## src/rtl/inst_decode.sv

```systemverilog
// IF/ID pipeline register, instruction decode and ID-stage control-transfer resolution for the MIPS-subset core.
// Redirects fetch combinationally, squashes the single wrong-path word, and registers the ID/EX control bundle.
module inst_decode #(
   parameter int LINK_REG = 31,
   parameter int CNT_W    = 32
) (
   input  logic             clk,
   input  logic             rst,
   input  logic [31:0]      Inst_code,
   input  logic [31:0]      PC_new,
   input  logic [31:0]      R_Data_A,
   input  logic [31:0]      R_Data_B,
   output logic [4:0]       R_Addr_A,
   output logic [4:0]       R_Addr_B,
   output logic [1:0]       PC_s,
   output logic [15:0]      imm_data,
   output logic [25:0]      address,
   output logic             ex_valid,
   output logic [3:0]       ex_alu_op,
   output logic             ex_alu_src_imm,
   output logic [31:0]      ex_imm32,
   output logic [31:0]      ex_rs_val,
   output logic [31:0]      ex_rt_val,
   output logic [4:0]       ex_shamt,
   output logic [4:0]       ex_w_addr,
   output logic             ex_reg_write,
   output logic             ex_mem_write,
   output logic             ex_mem_to_reg,
   output logic             ex_link,
   output logic [31:0]      ex_link_pc,
   output logic             ill_inst,
   output logic [CNT_W-1:0] retired_cnt,
   output logic [CNT_W-1:0] flush_cnt
);
   localparam logic [5:0] OP_RTYPE = 6'h00, OP_J    = 6'h02, OP_JAL  = 6'h03, OP_BEQ  = 6'h04;
   localparam logic [5:0] OP_BNE   = 6'h05, OP_ADDI = 6'h08, OP_SLTI = 6'h0A, OP_ANDI = 6'h0C;
   localparam logic [5:0] OP_ORI   = 6'h0D, OP_XORI = 6'h0E, OP_LUI  = 6'h0F, OP_LW   = 6'h23;
   localparam logic [5:0] OP_SW    = 6'h2B;
   localparam logic [5:0] FN_SLL   = 6'h00, FN_SRL  = 6'h02, FN_JR   = 6'h08, FN_ADD  = 6'h20;
   localparam logic [5:0] FN_SUB   = 6'h22, FN_AND  = 6'h24, FN_OR   = 6'h25, FN_XOR  = 6'h26;
   localparam logic [5:0] FN_NOR   = 6'h27, FN_SLT  = 6'h2A;
   localparam logic [3:0] ALU_ADD  = 4'd0, ALU_SUB = 4'd1, ALU_AND = 4'd2, ALU_OR  = 4'd3;
   localparam logic [3:0] ALU_XOR  = 4'd4, ALU_NOR = 4'd5, ALU_SLT = 4'd6, ALU_SLL = 4'd7;
   localparam logic [3:0] ALU_SRL  = 4'd8, ALU_LUI = 4'd9;
   localparam logic [4:0] LINK_ADDR = 5'(LINK_REG);

   typedef enum logic {S_RUN, S_FLUSH} state_t;

   state_t           state_q;
   logic [31:0]      id_inst_q, id_pc_q;
   logic             id_valid_q;
   logic [CNT_W-1:0] flush_cnt_q, retired_cnt_q;

   logic             ex_valid_q, ex_alu_src_imm_q, ex_reg_write_q, ex_mem_write_q;
   logic             ex_mem_to_reg_q, ex_link_q, ill_inst_q;
   logic [3:0]       ex_alu_op_q;
   logic [31:0]      ex_imm32_q, ex_rs_val_q, ex_rt_val_q, ex_link_pc_q;
   logic [4:0]       ex_shamt_q, ex_w_addr_q;

   logic [5:0]       opcode_s, funct_s;
   logic [3:0]       alu_op_d;
   logic             alu_src_imm_d, zext_s, rd_dest_s, wr_en_s, mem_write_s, mem_to_reg_s;
   logic             link_s, known_s, is_beq_s, is_bne_s, is_jump_s, is_jr_s;
   logic [4:0]       w_addr_d;
   logic [31:0]      imm32_d;
   logic             live_s, ill_s, eq_s, br_taken_s, take_s;

   assign opcode_s = id_inst_q[31:26];
   assign funct_s  = id_inst_q[5:0];
   assign R_Addr_A = id_inst_q[25:21];
   assign R_Addr_B = id_inst_q[20:16];
   assign address  = id_inst_q[25:0];
   // Fetch adds to the PC+4 of the word behind the branch, so hand it offset-1.
   assign imm_data = id_inst_q[15:0] - 16'd1;

   always_comb begin
      alu_op_d      = ALU_ADD;
      alu_src_imm_d = 1'b0;
      zext_s        = 1'b0;
      rd_dest_s     = 1'b0;
      wr_en_s       = 1'b0;
      mem_write_s   = 1'b0;
      mem_to_reg_s  = 1'b0;
      link_s        = 1'b0;
      known_s       = 1'b1;
      is_beq_s      = 1'b0;
      is_bne_s      = 1'b0;
      is_jump_s     = 1'b0;
      is_jr_s       = 1'b0;
      case (opcode_s)
         OP_RTYPE: begin
            rd_dest_s = 1'b1;
            wr_en_s   = 1'b1;
            case (funct_s)
               FN_ADD:  alu_op_d = ALU_ADD;
               FN_SUB:  alu_op_d = ALU_SUB;
               FN_AND:  alu_op_d = ALU_AND;
               FN_OR:   alu_op_d = ALU_OR;
               FN_XOR:  alu_op_d = ALU_XOR;
               FN_NOR:  alu_op_d = ALU_NOR;
               FN_SLT:  alu_op_d = ALU_SLT;
               FN_SLL:  alu_op_d = ALU_SLL;
               FN_SRL:  alu_op_d = ALU_SRL;
               FN_JR: begin
                  wr_en_s = 1'b0;
                  is_jr_s = 1'b1;
               end
               default: begin
                  wr_en_s = 1'b0;
                  known_s = 1'b0;
               end
            endcase
         end
         OP_ADDI: begin
            alu_src_imm_d = 1'b1;
            wr_en_s       = 1'b1;
         end
         OP_SLTI: begin
            alu_op_d      = ALU_SLT;
            alu_src_imm_d = 1'b1;
            wr_en_s       = 1'b1;
         end
         OP_ANDI: begin
            alu_op_d      = ALU_AND;
            alu_src_imm_d = 1'b1;
            zext_s        = 1'b1;
            wr_en_s       = 1'b1;
         end
         OP_ORI: begin
            alu_op_d      = ALU_OR;
            alu_src_imm_d = 1'b1;
            zext_s        = 1'b1;
            wr_en_s       = 1'b1;
         end
         OP_XORI: begin
            alu_op_d      = ALU_XOR;
            alu_src_imm_d = 1'b1;
            zext_s        = 1'b1;
            wr_en_s       = 1'b1;
         end
         OP_LUI: begin
            alu_op_d      = ALU_LUI;
            alu_src_imm_d = 1'b1;
            zext_s        = 1'b1;
            wr_en_s       = 1'b1;
         end
         OP_LW: begin
            alu_src_imm_d = 1'b1;
            wr_en_s       = 1'b1;
            mem_to_reg_s  = 1'b1;
         end
         OP_SW: begin
            alu_src_imm_d = 1'b1;
            mem_write_s   = 1'b1;
         end
         OP_BEQ: begin
            alu_op_d = ALU_SUB;
            is_beq_s = 1'b1;
         end
         OP_BNE: begin
            alu_op_d = ALU_SUB;
            is_bne_s = 1'b1;
         end
         OP_J:    is_jump_s = 1'b1;
         OP_JAL: begin
            is_jump_s = 1'b1;
            link_s    = 1'b1;
            wr_en_s   = 1'b1;
         end
         default: known_s = 1'b0;
      endcase
   end

   assign w_addr_d   = link_s ? LINK_ADDR : (rd_dest_s ? id_inst_q[15:11] : id_inst_q[20:16]);
   assign imm32_d    = zext_s ? {16'h0000, id_inst_q[15:0]} : {{16{id_inst_q[15]}}, id_inst_q[15:0]};
   assign live_s     = id_valid_q & known_s;
   assign ill_s      = id_valid_q & ~known_s;
   assign eq_s       = (R_Data_A == R_Data_B);
   assign br_taken_s = live_s & ((is_beq_s & eq_s) | (is_bne_s & ~eq_s));
   assign take_s     = br_taken_s | (live_s & (is_jump_s | is_jr_s));

   // Fetch redirect select; idle whenever ID holds no live word.
   always_comb begin
      if (!live_s) begin
         PC_s = 2'b00;
      end else if (is_jr_s) begin
         PC_s = 2'b01;
      end else if (br_taken_s) begin
         PC_s = 2'b10;
      end else if (is_jump_s) begin
         PC_s = 2'b11;
      end else begin
         PC_s = 2'b00;
      end
   end

   // IF/ID register and squash FSM: the word latched on a take edge is the one wrong-path word.
   always_ff @(posedge clk) begin
      if (rst) begin
         state_q     <= S_RUN;
         id_inst_q   <= 32'h0000_0000;
         id_pc_q     <= 32'h0000_0000;
         id_valid_q  <= 1'b0;
         flush_cnt_q <= '0;
      end else begin
         id_inst_q <= Inst_code;
         id_pc_q   <= PC_new;
         case (state_q)
            S_RUN: begin
               if (take_s) begin
                  state_q     <= S_FLUSH;
                  id_valid_q  <= 1'b0;
                  flush_cnt_q <= flush_cnt_q + CNT_W'(1);
               end else begin
                  state_q    <= S_RUN;
                  id_valid_q <= 1'b1;
               end
            end
            S_FLUSH: begin
               state_q    <= S_RUN;
               id_valid_q <= 1'b1;
            end
            default: begin
               state_q    <= S_RUN;
               id_valid_q <= 1'b0;
            end
         endcase
      end
   end

   // ID/EX bundle; side-effect enables are gated so bubbles and illegal words do nothing.
   always_ff @(posedge clk) begin
      if (rst) begin
         ex_valid_q       <= 1'b0;
         ex_alu_op_q      <= 4'd0;
         ex_alu_src_imm_q <= 1'b0;
         ex_imm32_q       <= 32'h0000_0000;
         ex_rs_val_q      <= 32'h0000_0000;
         ex_rt_val_q      <= 32'h0000_0000;
         ex_shamt_q       <= 5'd0;
         ex_w_addr_q      <= 5'd0;
         ex_reg_write_q   <= 1'b0;
         ex_mem_write_q   <= 1'b0;
         ex_mem_to_reg_q  <= 1'b0;
         ex_link_q        <= 1'b0;
         ex_link_pc_q     <= 32'h0000_0000;
         ill_inst_q       <= 1'b0;
         retired_cnt_q    <= '0;
      end else begin
         ex_valid_q       <= live_s;
         ex_alu_op_q      <= alu_op_d;
         ex_alu_src_imm_q <= alu_src_imm_d;
         ex_imm32_q       <= imm32_d;
         ex_rs_val_q      <= R_Data_A;
         ex_rt_val_q      <= R_Data_B;
         ex_shamt_q       <= id_inst_q[10:6];
         ex_w_addr_q      <= w_addr_d;
         ex_reg_write_q   <= live_s & wr_en_s & (w_addr_d != 5'd0);
         ex_mem_write_q   <= live_s & mem_write_s;
         ex_mem_to_reg_q  <= live_s & mem_to_reg_s;
         ex_link_q        <= live_s & link_s;
         ex_link_pc_q     <= id_pc_q;
         ill_inst_q       <= ill_s;
         retired_cnt_q    <= retired_cnt_q + (live_s ? CNT_W'(1) : CNT_W'(0));
      end
   end

   assign ex_valid       = ex_valid_q;
   assign ex_alu_op      = ex_alu_op_q;
   assign ex_alu_src_imm = ex_alu_src_imm_q;
   assign ex_imm32       = ex_imm32_q;
   assign ex_rs_val      = ex_rs_val_q;
   assign ex_rt_val      = ex_rt_val_q;
   assign ex_shamt       = ex_shamt_q;
   assign ex_w_addr      = ex_w_addr_q;
   assign ex_reg_write   = ex_reg_write_q;
   assign ex_mem_write   = ex_mem_write_q;
   assign ex_mem_to_reg  = ex_mem_to_reg_q;
   assign ex_link        = ex_link_q;
   assign ex_link_pc     = ex_link_pc_q;
   assign ill_inst       = ill_inst_q;
   assign retired_cnt    = retired_cnt_q;
   assign flush_cnt      = flush_cnt_q;
endmodule
```

## config.mk

```make
export PLATFORM = ihp-sg13g2
export DESIGN_NAME = inst_decode
export DESIGN_NICKNAME = d
export VERILOG_FILES = /design/src/rtl/inst_decode.sv
export SDC_FILE = /design/constraint.sdc
export NUM_CORES = 1
export LEC_CHECK = 0
export ABC_AREA = 1
export BUFFER_PORTS_ARGS = -buffer_cell sg13g2_buf_4
export CAP_MARGIN = 0
export CORE_MARGIN = 22
export CORE_UTILIZATION = 55
export DETAILED_ROUTE_END_ITERATION = 10
export PLACE_DENSITY = 0.95
export RECOVER_POWER = 50
export SLEW_MARGIN = 30
export SYNTH_ARGS = -nofsm -noshare
export SYNTH_HDL_FRONTEND = slang
export SYNTH_SLANG_ARGS = --single-unit
```

## constraint.sdc

```tcl
create_clock -name clk -period 4.3 [get_ports clk]
set_clock_uncertainty 0.15 [all_clocks]
set_input_delay 0.215 -clock clk [delete_from_list [all_inputs] [get_ports clk]]
set_output_delay 0.215 -clock clk [all_outputs]
set_load 0.02 [all_outputs]
```

==> results of run 1 <==
==> path summary, 6_finish.rpt <==
| check | to | depth (start not counted) | slack (ns) | startpoint |
|---|---|---|---|---|
| min reg2reg | ex_link_pc[29] | 1 | 0.1 | id_pc_q[29] |
| min | ex_link_pc[29] | 1 | 0.1 | id_pc_q[29] |
| max reg2reg | retired_cnt[31] | 20 | 0.47 | id_inst_q[26] |
| max | retired_cnt[31] | 20 | 0.47 | id_inst_q[26] |
==> power by group through the flow <==
stage          logic (mW)  registers, mW  clock network (mW)
2_1_floorplan       0.156           3.42                   0
3_3_place_gp        0.392           3.39                   0
3_5_place_dp        0.403           3.40                   0
4_1_cts             0.489           3.37                2.27
5_1_grt             0.501           3.38                2.39
6_report            0.472           3.37                2.31
==> layer usage <==
layer   GRT usage  share of wire
Metal3      0.188           0.36
Metal4     0.0154          0.082
Metal2      0.426           0.56
Metal5          0        0.00039
==> cells in the final DEF (no fill, tap or decap) <==
cell type	instances
a21o_1	1
xnor2_1	29
nand2_2	4
buf_1	279
nor4_1	7
buf_4	162
inv_1	95
dfrbpq_1	259
nor3_1	58
and2_1	9
a22oi_1	9
and3_1	4
nand2_1	72
or3_1	1
nor2_2	4
nor3_2	6
buf_8	9
inv_2	2
tiehi	259
nand3_1	18
o21ai_1	12
nand3b_1	2
buf_16	41
nor2_1	129
nand4_1	17
nand2b_1	11
a21oi_1	27
xor2_1	17
dlygate4sd3_1	129
nor2b_1	158
==> through the flow <==
stage / worst slack [ns] / util
floorplan: 1.45 / -
global placement: 1.09 / 0.767
detailed placement: 0.758 / 0.767
CTS: 0.736 / 0.888
global route: 0.118 / 0.839
finish: 0.475 / 0.839
==> cells by family (layout without fill, tap and decap cells) <==
logic type / Yosys count / count (layout) / synth area share
buf+inv: 184 / 717 / 0.0604
other cells: 1 / 259 / 0.000376
flops: 259 / 259 / 0.658
compound gates: 49 / 49 / 0.0241
xor+xnor: 46 / 46 / 0.0346
simple gates: 500 / 500 / 0.223
==> timing repair <==
item / CTS / global route
hold buffers: 129 / 0
hold endpoints to repair: 131 / 0
setup buffers: 0 / 0
==> layout make-up <==
| class | instances | share of cell area |
|---|---|---|
| Sequential cell | 259 | 0.436 |
| Timing Repair Buffer | 570 | 0.223 |
| Multi-Input combinational cell | 595 | 0.187 |
| Clock buffer | 50 | 0.0712 |
| Tie cell | 259 | 0.0646 |
| Inverter | 97 | 0.0183 |
==> impl_metrics.tcl, run 1 <==
set metrics [dict create \
    slew_violations 0 \
    synth_flop_cell "dfrbpq_1" \
    dp_hpwl_um 40500 \
    instances_no_fill 1830 \
    synth_area_leaders "dfrbpq_1 (66%), nor2b_1 (7.4%), nor2_1 (4.9%)" \
    drt_first_pass_iters 5 \
    fin_crit_ns 3.83 \
    synth_top_area_frac 0.658 \
    avgRoutedWirePerCell_um 33.6 \
    routed_wirelength_um 61500 \
    synth.distinct_cells 27 \
    wl_metal2_um 34500 \
    critPathRequiredTime_ns 4.32 \
    synth_area_um2 19300 \
    crit_path_end_kind "flip-flop" \
    grt_usage 0.150 \
    grt_antenna_before_repair 0 \
    fp-row-count 49 \
    clockPowerShare 0.375 \
    finalSetupViolCount 0 \
    path_buf_inv 1 \
    route.detailed.drc 0 \
    p_int_mw 5.10 \
    max-cap-violations 0 \
    p_total_mw 6.16 \
    floorplan.die_area_um2 53500 \
    dr_wl_metal3_um 22000 \
    numCtsBuffers 42 \
    nFillCells 1115 \
    critPathArrivalTime_ns 3.85 \
    grt_start_max_net_pins 9 \
    start_kind "flip-flop" \
    status "finished, final reports clean" \
    p_sw_mw 1.06 \
    synthCells 1039 \
    vias 10200 \
    tritoncts "built" \
    p_leak_nw 630 \
    die_h_um 231 \
    drv_fanout 0 \
    comb_power_share 0.077 \
    place.port_buffers 396 \
    grt_pass1_wl_um 87900 \
    cts.sinks 259 \
    ios 397 \
    path_clk_slew_ns 0.03 \
    synth_largest_area_cell "dfrbpq_1" \
    criticalPathCategory "reg2reg" \
    hold_viol 0 \
    synth_most_common_cell "dfrbpq_1" \
    powerDensity_nw_per_um2 212 \
    whs_ns 0.0993 \
    crit_family "simple AND/OR/NAND/NOR gates" \
    tns_ns 0 \
    hp-class "reg2reg" \
    rsz0062_at_grt "false" \
    grt_pass1_vias 9924 \
    tightest_slew_ns 0.332 \
    clockBufferDepth 3 \
    root_buffer "buf_8" \
    grt-ovfl-total 0 \
    ant_nets 0 \
    start_util 0.556 \
    clk_latency_ns 0.30 \
    finalNetCount 1954 \
    placement.cell_area_um2 26600 \
    fmax_mhz 261 \
    multi_input_comb_area_um2 5430 \
    ys_ff_latch 259 \
    taps 0 \
    drt-initial-drc-count 882 \
    ff_latch_area_um2 12700 \
    crit_fanout 8 \
    die_w_um 231 \
    post_cts_resized 0 \
    swShare 0.172 \
    cpPeakStageDelay_ns 0.34 \
    path_common_cell "nor3_2" \
    dp.cells 1651 \
    viasPerCell 5.55 \
    worstPathCellList "inv_1, nand2_2, nor3_2, nand2_2, nand2_1, nor2_1, nand2_2, nand4_1, nor3_2, nand4_1, nor3_2, nand4_1, nor3_2, nand4_1, nor3_2, nand4_1, nor3_2, nand2_2, nand2b_1, nor2b_1" \
    drive_gt1_frac 0.125 \
    metal4WireLength_um 5030 \
    htree_levels 3 \
    yosysWarnings 1 \
    place_congestion 0.629 \
    period_share 0.890 \
    syn2layout_area_growth_pct 50.8 \
    synth_commonest_cells "dfrbpq_1 (259), nor2b_1 (158), nor2_1 (129)" \
    seq_area_frac_synth 0.658 \
    power_frac_seq 0.548 \
    fp.coreArea_um2 34700 \
    final_area_um2 29100 \
    ir_worst_vdd_mv 2.54 \
    insertedDiodeCount 0 \
    relSlewSlack 0.867 \
    syn_area_per_cell_um2 18.6 \
    cp_slowest_cell "nand4_1" \
]
Power figures use the tool's default switching activity.
==> run 2: changes to the inputs <==
--- a/config.mk
+++ b/config.mk
@@ -8,8 +8,8 @@
 export ABC_AREA = 1
 export BUFFER_PORTS_ARGS = -buffer_cell sg13g2_buf_4
 export CAP_MARGIN = 0
-export CORE_MARGIN = 22
 export CORE_UTILIZATION = 55
+export CTS_CLUSTER_SIZE = 7
 export DETAILED_ROUTE_END_ITERATION = 10
 export PLACE_DENSITY = 0.95
 export RECOVER_POWER = 50
==> run 2 against run 1 <==
  * Largest cell class unchanged
  * Power decreased by 0.18%
  * Flip-flop and latch count unchanged
  * Critical path type unchanged
  * Core utilization is 0.23 points higher
  * Cell area barely moved
  * Global-route usage up 1.7 points
==> impl_metrics.tcl, run 2 (same netlist as run 1, synthesis figures left out) <==
set metrics [dict create \
    place.port_buffers 396 \
    place_congestion 0.561 \
    taps 0 \
    rr_worst_depth 19 \
    grt_antenna_before_repair 0 \
    rsz0062_at_grt "false" \
    htree_levels 3 \
    p_leak_nw 629 \
    powerDensity_nw_per_um2 211 \
    finalSetupViolCount 0 \
    grt_usage 0.167 \
    postCtsSetupBuffers 0 \
    vias 10600 \
    finalNetCount 1958 \
    routed_wirelength_um 63300 \
    crit_fanout 7 \
    relSlewSlack 0.870 \
    placement.cell_area_um2 26600 \
    post_cts_resized 0 \
    tritoncts "built" \
    slew_violations 0 \
    wl_metal2_um 34200 \
    insertedDiodeCount 0 \
    grt_start_max_net_pins 9 \
    hp-class "reg2reg" \
    numCtsBuffers 46 \
    fp-row-count 49 \
    final_common_cell "buf_1" \
    hold_viol 0 \
    status "finished, final reports clean" \
    grt-ovfl-total 0 \
    crit_path_end_kind "flip-flop" \
    drt-initial-drc-count 942 \
    tightest_slew_ns 0.326 \
    path_clk_slew_ns 0.03 \
    ir_worst_vdd_mv 5.03 \
    grt_pass1_wl_um 89800 \
    drt_first_pass_iters 5 \
    drive_gt1_frac 0.128 \
    avgRoutedWirePerCell_um 34.6 \
    ios 397 \
    final_cell_mix "buf_1 (272), dfrbpq_1 (259), tiehi (259), buf_4 (169), nor2b_1 (158)" \
    p_total_mw 6.15 \
    max-cap-violations 0 \
    start_util 0.558 \
    clockBufferDepth 3 \
    root_buffer "buf_8" \
    drv_fanout 0 \
    final_area_um2 29100 \
    syn2layout_area_growth_pct 50.8 \
    criticalPathCategory "reg2reg" \
    fmax_mhz 261 \
    die_h_um 222 \
    critPathRequiredTime_ns 4.32 \
    viasPerCell 5.78 \
    hold_depth 1 \
    fp.coreArea_um2 34600 \
    dr_wl_metal3_um 21600 \
    period_share 0.890 \
    clk_latency_ns 0.30 \
    critPathArrivalTime_ns 3.85 \
    regToRegSetupSlack_ns 0.47 \
    hold_buffers 129 \
    fin_crit_ns 3.83 \
    die_w_um 222 \
    cts.sinks 259 \
    route.detailed.drc 0 \
    start_kind "flip-flop" \
    tns_ns 0 \
    grt_pass1_vias 10200 \
    ant_nets 0 \
    dp_hpwl_um 39600 \
    metal4WireLength_um 7440 \
    floorplan.die_area_um2 49400 \
]
==> run 2: worst max-delay path, cell delays in order (launching register included) <==
cell and delay, ns:
dfrbpq_1 0.26, nand2_1 0.19, nor3_1 0.32, nor2_1 0.10
nand2_1 0.08, nor2_1 0.07, nand2_2 0.06, nand4_1 0.18
nor3_2 0.16, nand4_1 0.21, nor3_2 0.16, nand4_1 0.21
nor3_2 0.20, nand4_1 0.31, nor3_2 0.24, nand4_1 0.35
nor3_2 0.24, nand2_2 0.09, nand2b_1 0.05, nor2b_1 0.10
==> run 2: layout make-up <==
type,instances,area (um^2)
clock buffer,49,2030
fill,1084,5490
inverter,97,532
multi-input combinational,595,5430
sequential,259,12700
tie,259,1880
timing repair buffer,570,6530
==> run 2: metrics by stage <==
step                instances   util  hold slack [ns]  setup WS [ns]
floorplan                1297      -           0.0964           1.45
global placement         1651  0.769           0.0979           1.05
detailed placement       1651  0.769           0.0989          0.744
CTS                      1829  0.889            0.102          0.656
global route             1829  0.841            0.106          0.165
finish                   1829  0.841            0.106          0.474
==> run 2: worst paths after layout <==
check | from | end
setup / recovery | id_inst_q[27] | retired_cnt[31]
hold / removal | id_pc_q[21] | ex_link_pc[21]
hold reg to reg | id_pc_q[21] | ex_link_pc[21]
setup reg to reg | id_inst_q[27] | retired_cnt[31]
==> run 2: power breakdown <==
group | internal [mW] | switching [mW] | total [mW]
clock | 1.50 | 0.790 | 2.29
combinational | 0.219 | 0.260 | 0.479
sequential | 3.35 | 0.0281 | 3.38
total | 5.07 | 1.08 | 6.15
==> run 2: per-layer routing <==
layer / up-vias / global-route usage / share of wire
Metal1: 4740 / - / -
Metal2: 5135 / 0.464 / 0.54
Metal3: 680 / 0.195 / 0.34
Metal4: 8 / 0.0404 / 0.12
Metal5: - / 0 / 0.0010
==> run 3: changes to the inputs <==
--- a/config.mk
+++ b/config.mk
@@ -8,10 +8,11 @@
 export ABC_AREA = 1
 export BUFFER_PORTS_ARGS = -buffer_cell sg13g2_buf_4
 export CAP_MARGIN = 0
-export CORE_UTILIZATION = 55
+export CORE_UTILIZATION = 46
 export CTS_CLUSTER_SIZE = 7
 export DETAILED_ROUTE_END_ITERATION = 10
-export PLACE_DENSITY = 0.95
+export MAX_ROUTING_LAYER = Metal4
+export PLACE_DENSITY = 0.88
 export RECOVER_POWER = 50
 export SLEW_MARGIN = 30
 export SYNTH_ARGS = -nofsm -noshare
==> constraint.sdc (replaced) <==
create_clock -name clk -period 3.4 [get_ports clk]
set_clock_uncertainty 0.15 [all_clocks]
set_input_delay 0.17 -clock clk [delete_from_list [all_inputs] [get_ports clk]]
set_output_delay 0.17 -clock clk [all_outputs]
set_load 0.02 [all_outputs]
==> run 3 against run 2 <==
  * Maximum frequency grew 15%
  * Final cell count is 2.6% higher
  * Critical path type unchanged
  * Via count fell by 6.1%
  * First-iteration DRC count down 22%
  * Non-clock buffer count rose by 47
  * Critical endpoint is now retired_cnt[11]
  * Wire length down 11%
  * Largest power group unchanged
  * Power rose by 25%
==> impl_metrics.tcl, run 3 (same netlist as run 1, synthesis figures left out) <==
set metrics [dict create \
    tns_ns 0 \
    insertedDiodeCount 0 \
    vias 9918 \
    critPathRequiredTime_ns 3.42 \
    criticalPathCategory "reg2reg" \
    clockPowerShare 0.368 \
    crit_fanout 4 \
    clk_latency_ns 0.30 \
    path_clk_slew_ns 0.03 \
    route.detailed.drc 0 \
    floorplan.die_area_um2 57500 \
    slew_violations 0 \
    cpPeakStageDelay_ns 0.21 \
    die_w_um 240 \
    worst_slack_ns 0.0723 \
    htree_levels 3 \
    hold_viol 0 \
    drt-initial-drc-count 733 \
    finalSetupViolCount 0 \
    cp_slowest_cell "nand4_1" \
    cts.sinks 259 \
    critPathArrivalTime_ns 3.35 \
    viasPerCell 5.29 \
    powerDensity_nw_per_um2 256 \
    crit_start "id_inst_q[31]" \
    start_kind "flip-flop" \
    swShare 0.167 \
    comb_power_share 0.078 \
    die_h_um 240 \
    rr_worst_depth 32 \
    fp.coreArea_um2 41000 \
    ios 397 \
    drt_first_pass_iters 5 \
    tritoncts "built" \
    p_leak_nw 960 \
    routed_wirelength_um 56700 \
    fmax_mhz 301 \
    finalNetCount 2005 \
    rsz0062_at_grt "true" \
    relSlewSlack 0.864 \
    placement.cell_area_um2 26600 \
    start_util 0.471 \
    hp-start "id_pc_q[30]" \
    power_frac_seq 0.553 \
    final_cell_mix "tiehi (259), dfrbpq_1 (257), buf_4 (257), buf_1 (228), nor2b_1 (158)" \
    grt-ovfl-total 0 \
    status "finished, final reports clean" \
    tightest_slew_ns 0.341 \
    drive_gt1_frac 0.184 \
    final_area_um2 30200 \
    path_common_cell "buf_1" \
    grt_start_max_net_pins 9 \
    place.port_buffers 396 \
    grt_antenna_before_repair 0 \
    max-cap-violations 0 \
    drv_fanout 0 \
    fin_crit_ns 3.33 \
    avgRoutedWirePerCell_um 30.2 \
    fp-row-count 53 \
    p_int_mw 6.42 \
    final_common_cell "tiehi" \
    crit_path_end_kind "flip-flop" \
    period_share 0.979 \
    hold_depth 1 \
    p_sw_mw 1.29 \
    ir_worst_vdd_mv 5.52 \
    syn2layout_area_growth_pct 56.3 \
    fin_util 0.736 \
    taps 0 \
    regToRegStartpoint "id_inst_q[31]" \
    grt_pass1_wl_um 80800 \
    pre_cts_slack_ns 0.0232 \
    ant_nets 0 \
    nFillCells 1646 \
    hp-class "reg2reg" \
    root_buffer "buf_8" \
    grt_pass1_vias 9549 \
    grt_usage 0.174 \
    dp_hpwl_um 38400 \
    clockBufferDepth 3 \
    numCtsBuffers 46 \
    place_congestion 0.706 \
]
## run 3: final timing paths
| check | endpoint | slack [ns] |
|---|---|---|
| max | retired_cnt[11] | 0.07 |
| min | ex_link_pc[30] | 0.11 |
| max reg2reg | retired_cnt[11] | 0.07 |
| min reg2reg | ex_link_pc[30] | 0.11 |
## run 3: final cells by class
class,instances,area [um^2],share of cell area
multi-input cells,595,5500,0.182
inverters,97,539,0.0179
repair buffers,617,7520,0.249
flip-flops and latches,259,12700,0.421
tie cells,259,1880,0.0623
clock buffers,49,2030,0.0672
## run 3: worst max-delay path, delay by kind of cell, from the launching register on
kind	cells	cell delay [ns]
AND/OR/NAND/NOR	13	1.44
buffers and inverters	19	1.42
flip-flops	1	0.18
## run 3: power groups by stage
stage          clock network [mW]  logic, mW  registers [mW]
2_1_floorplan                   0      0.197            4.33
3_3_place_gp                    0      0.495            4.29
3_5_place_dp                    0      0.504            4.30
4_1_cts                      2.84      0.609            4.27
5_1_grt                      2.96      0.641            4.27
6_report                     2.84      0.603            4.27
## run 3: repair_timing
action	in CTS	in global routing
setup endpoints to repair	1	13
pin swaps	2	19
hold buffers	129	0
hold endpoints to repair	130	0
setup buffers	2	45
gates resized for setup	0	20
## run 3: metrics by stage
stage          hold slack, ns  cells  power (mW)
2_1_floorplan          0.0964   1297        4.52
3_3_place_gp           0.0976   1651        4.79
3_5_place_dp           0.0989   1651        4.80
4_1_cts                 0.105   1831        7.71
5_1_grt                 0.106   1876        7.88
6_report                0.105   1876        7.71
## run 3: routing by layer
layer,GRT usage,vias to the layer above,wire [um]
Metal3,0.160,412,20400
Metal2,0.356,4666,33000
Metal1,-,4840,-
Metal4,0.00887,0,3320
Metal5,-,-,0
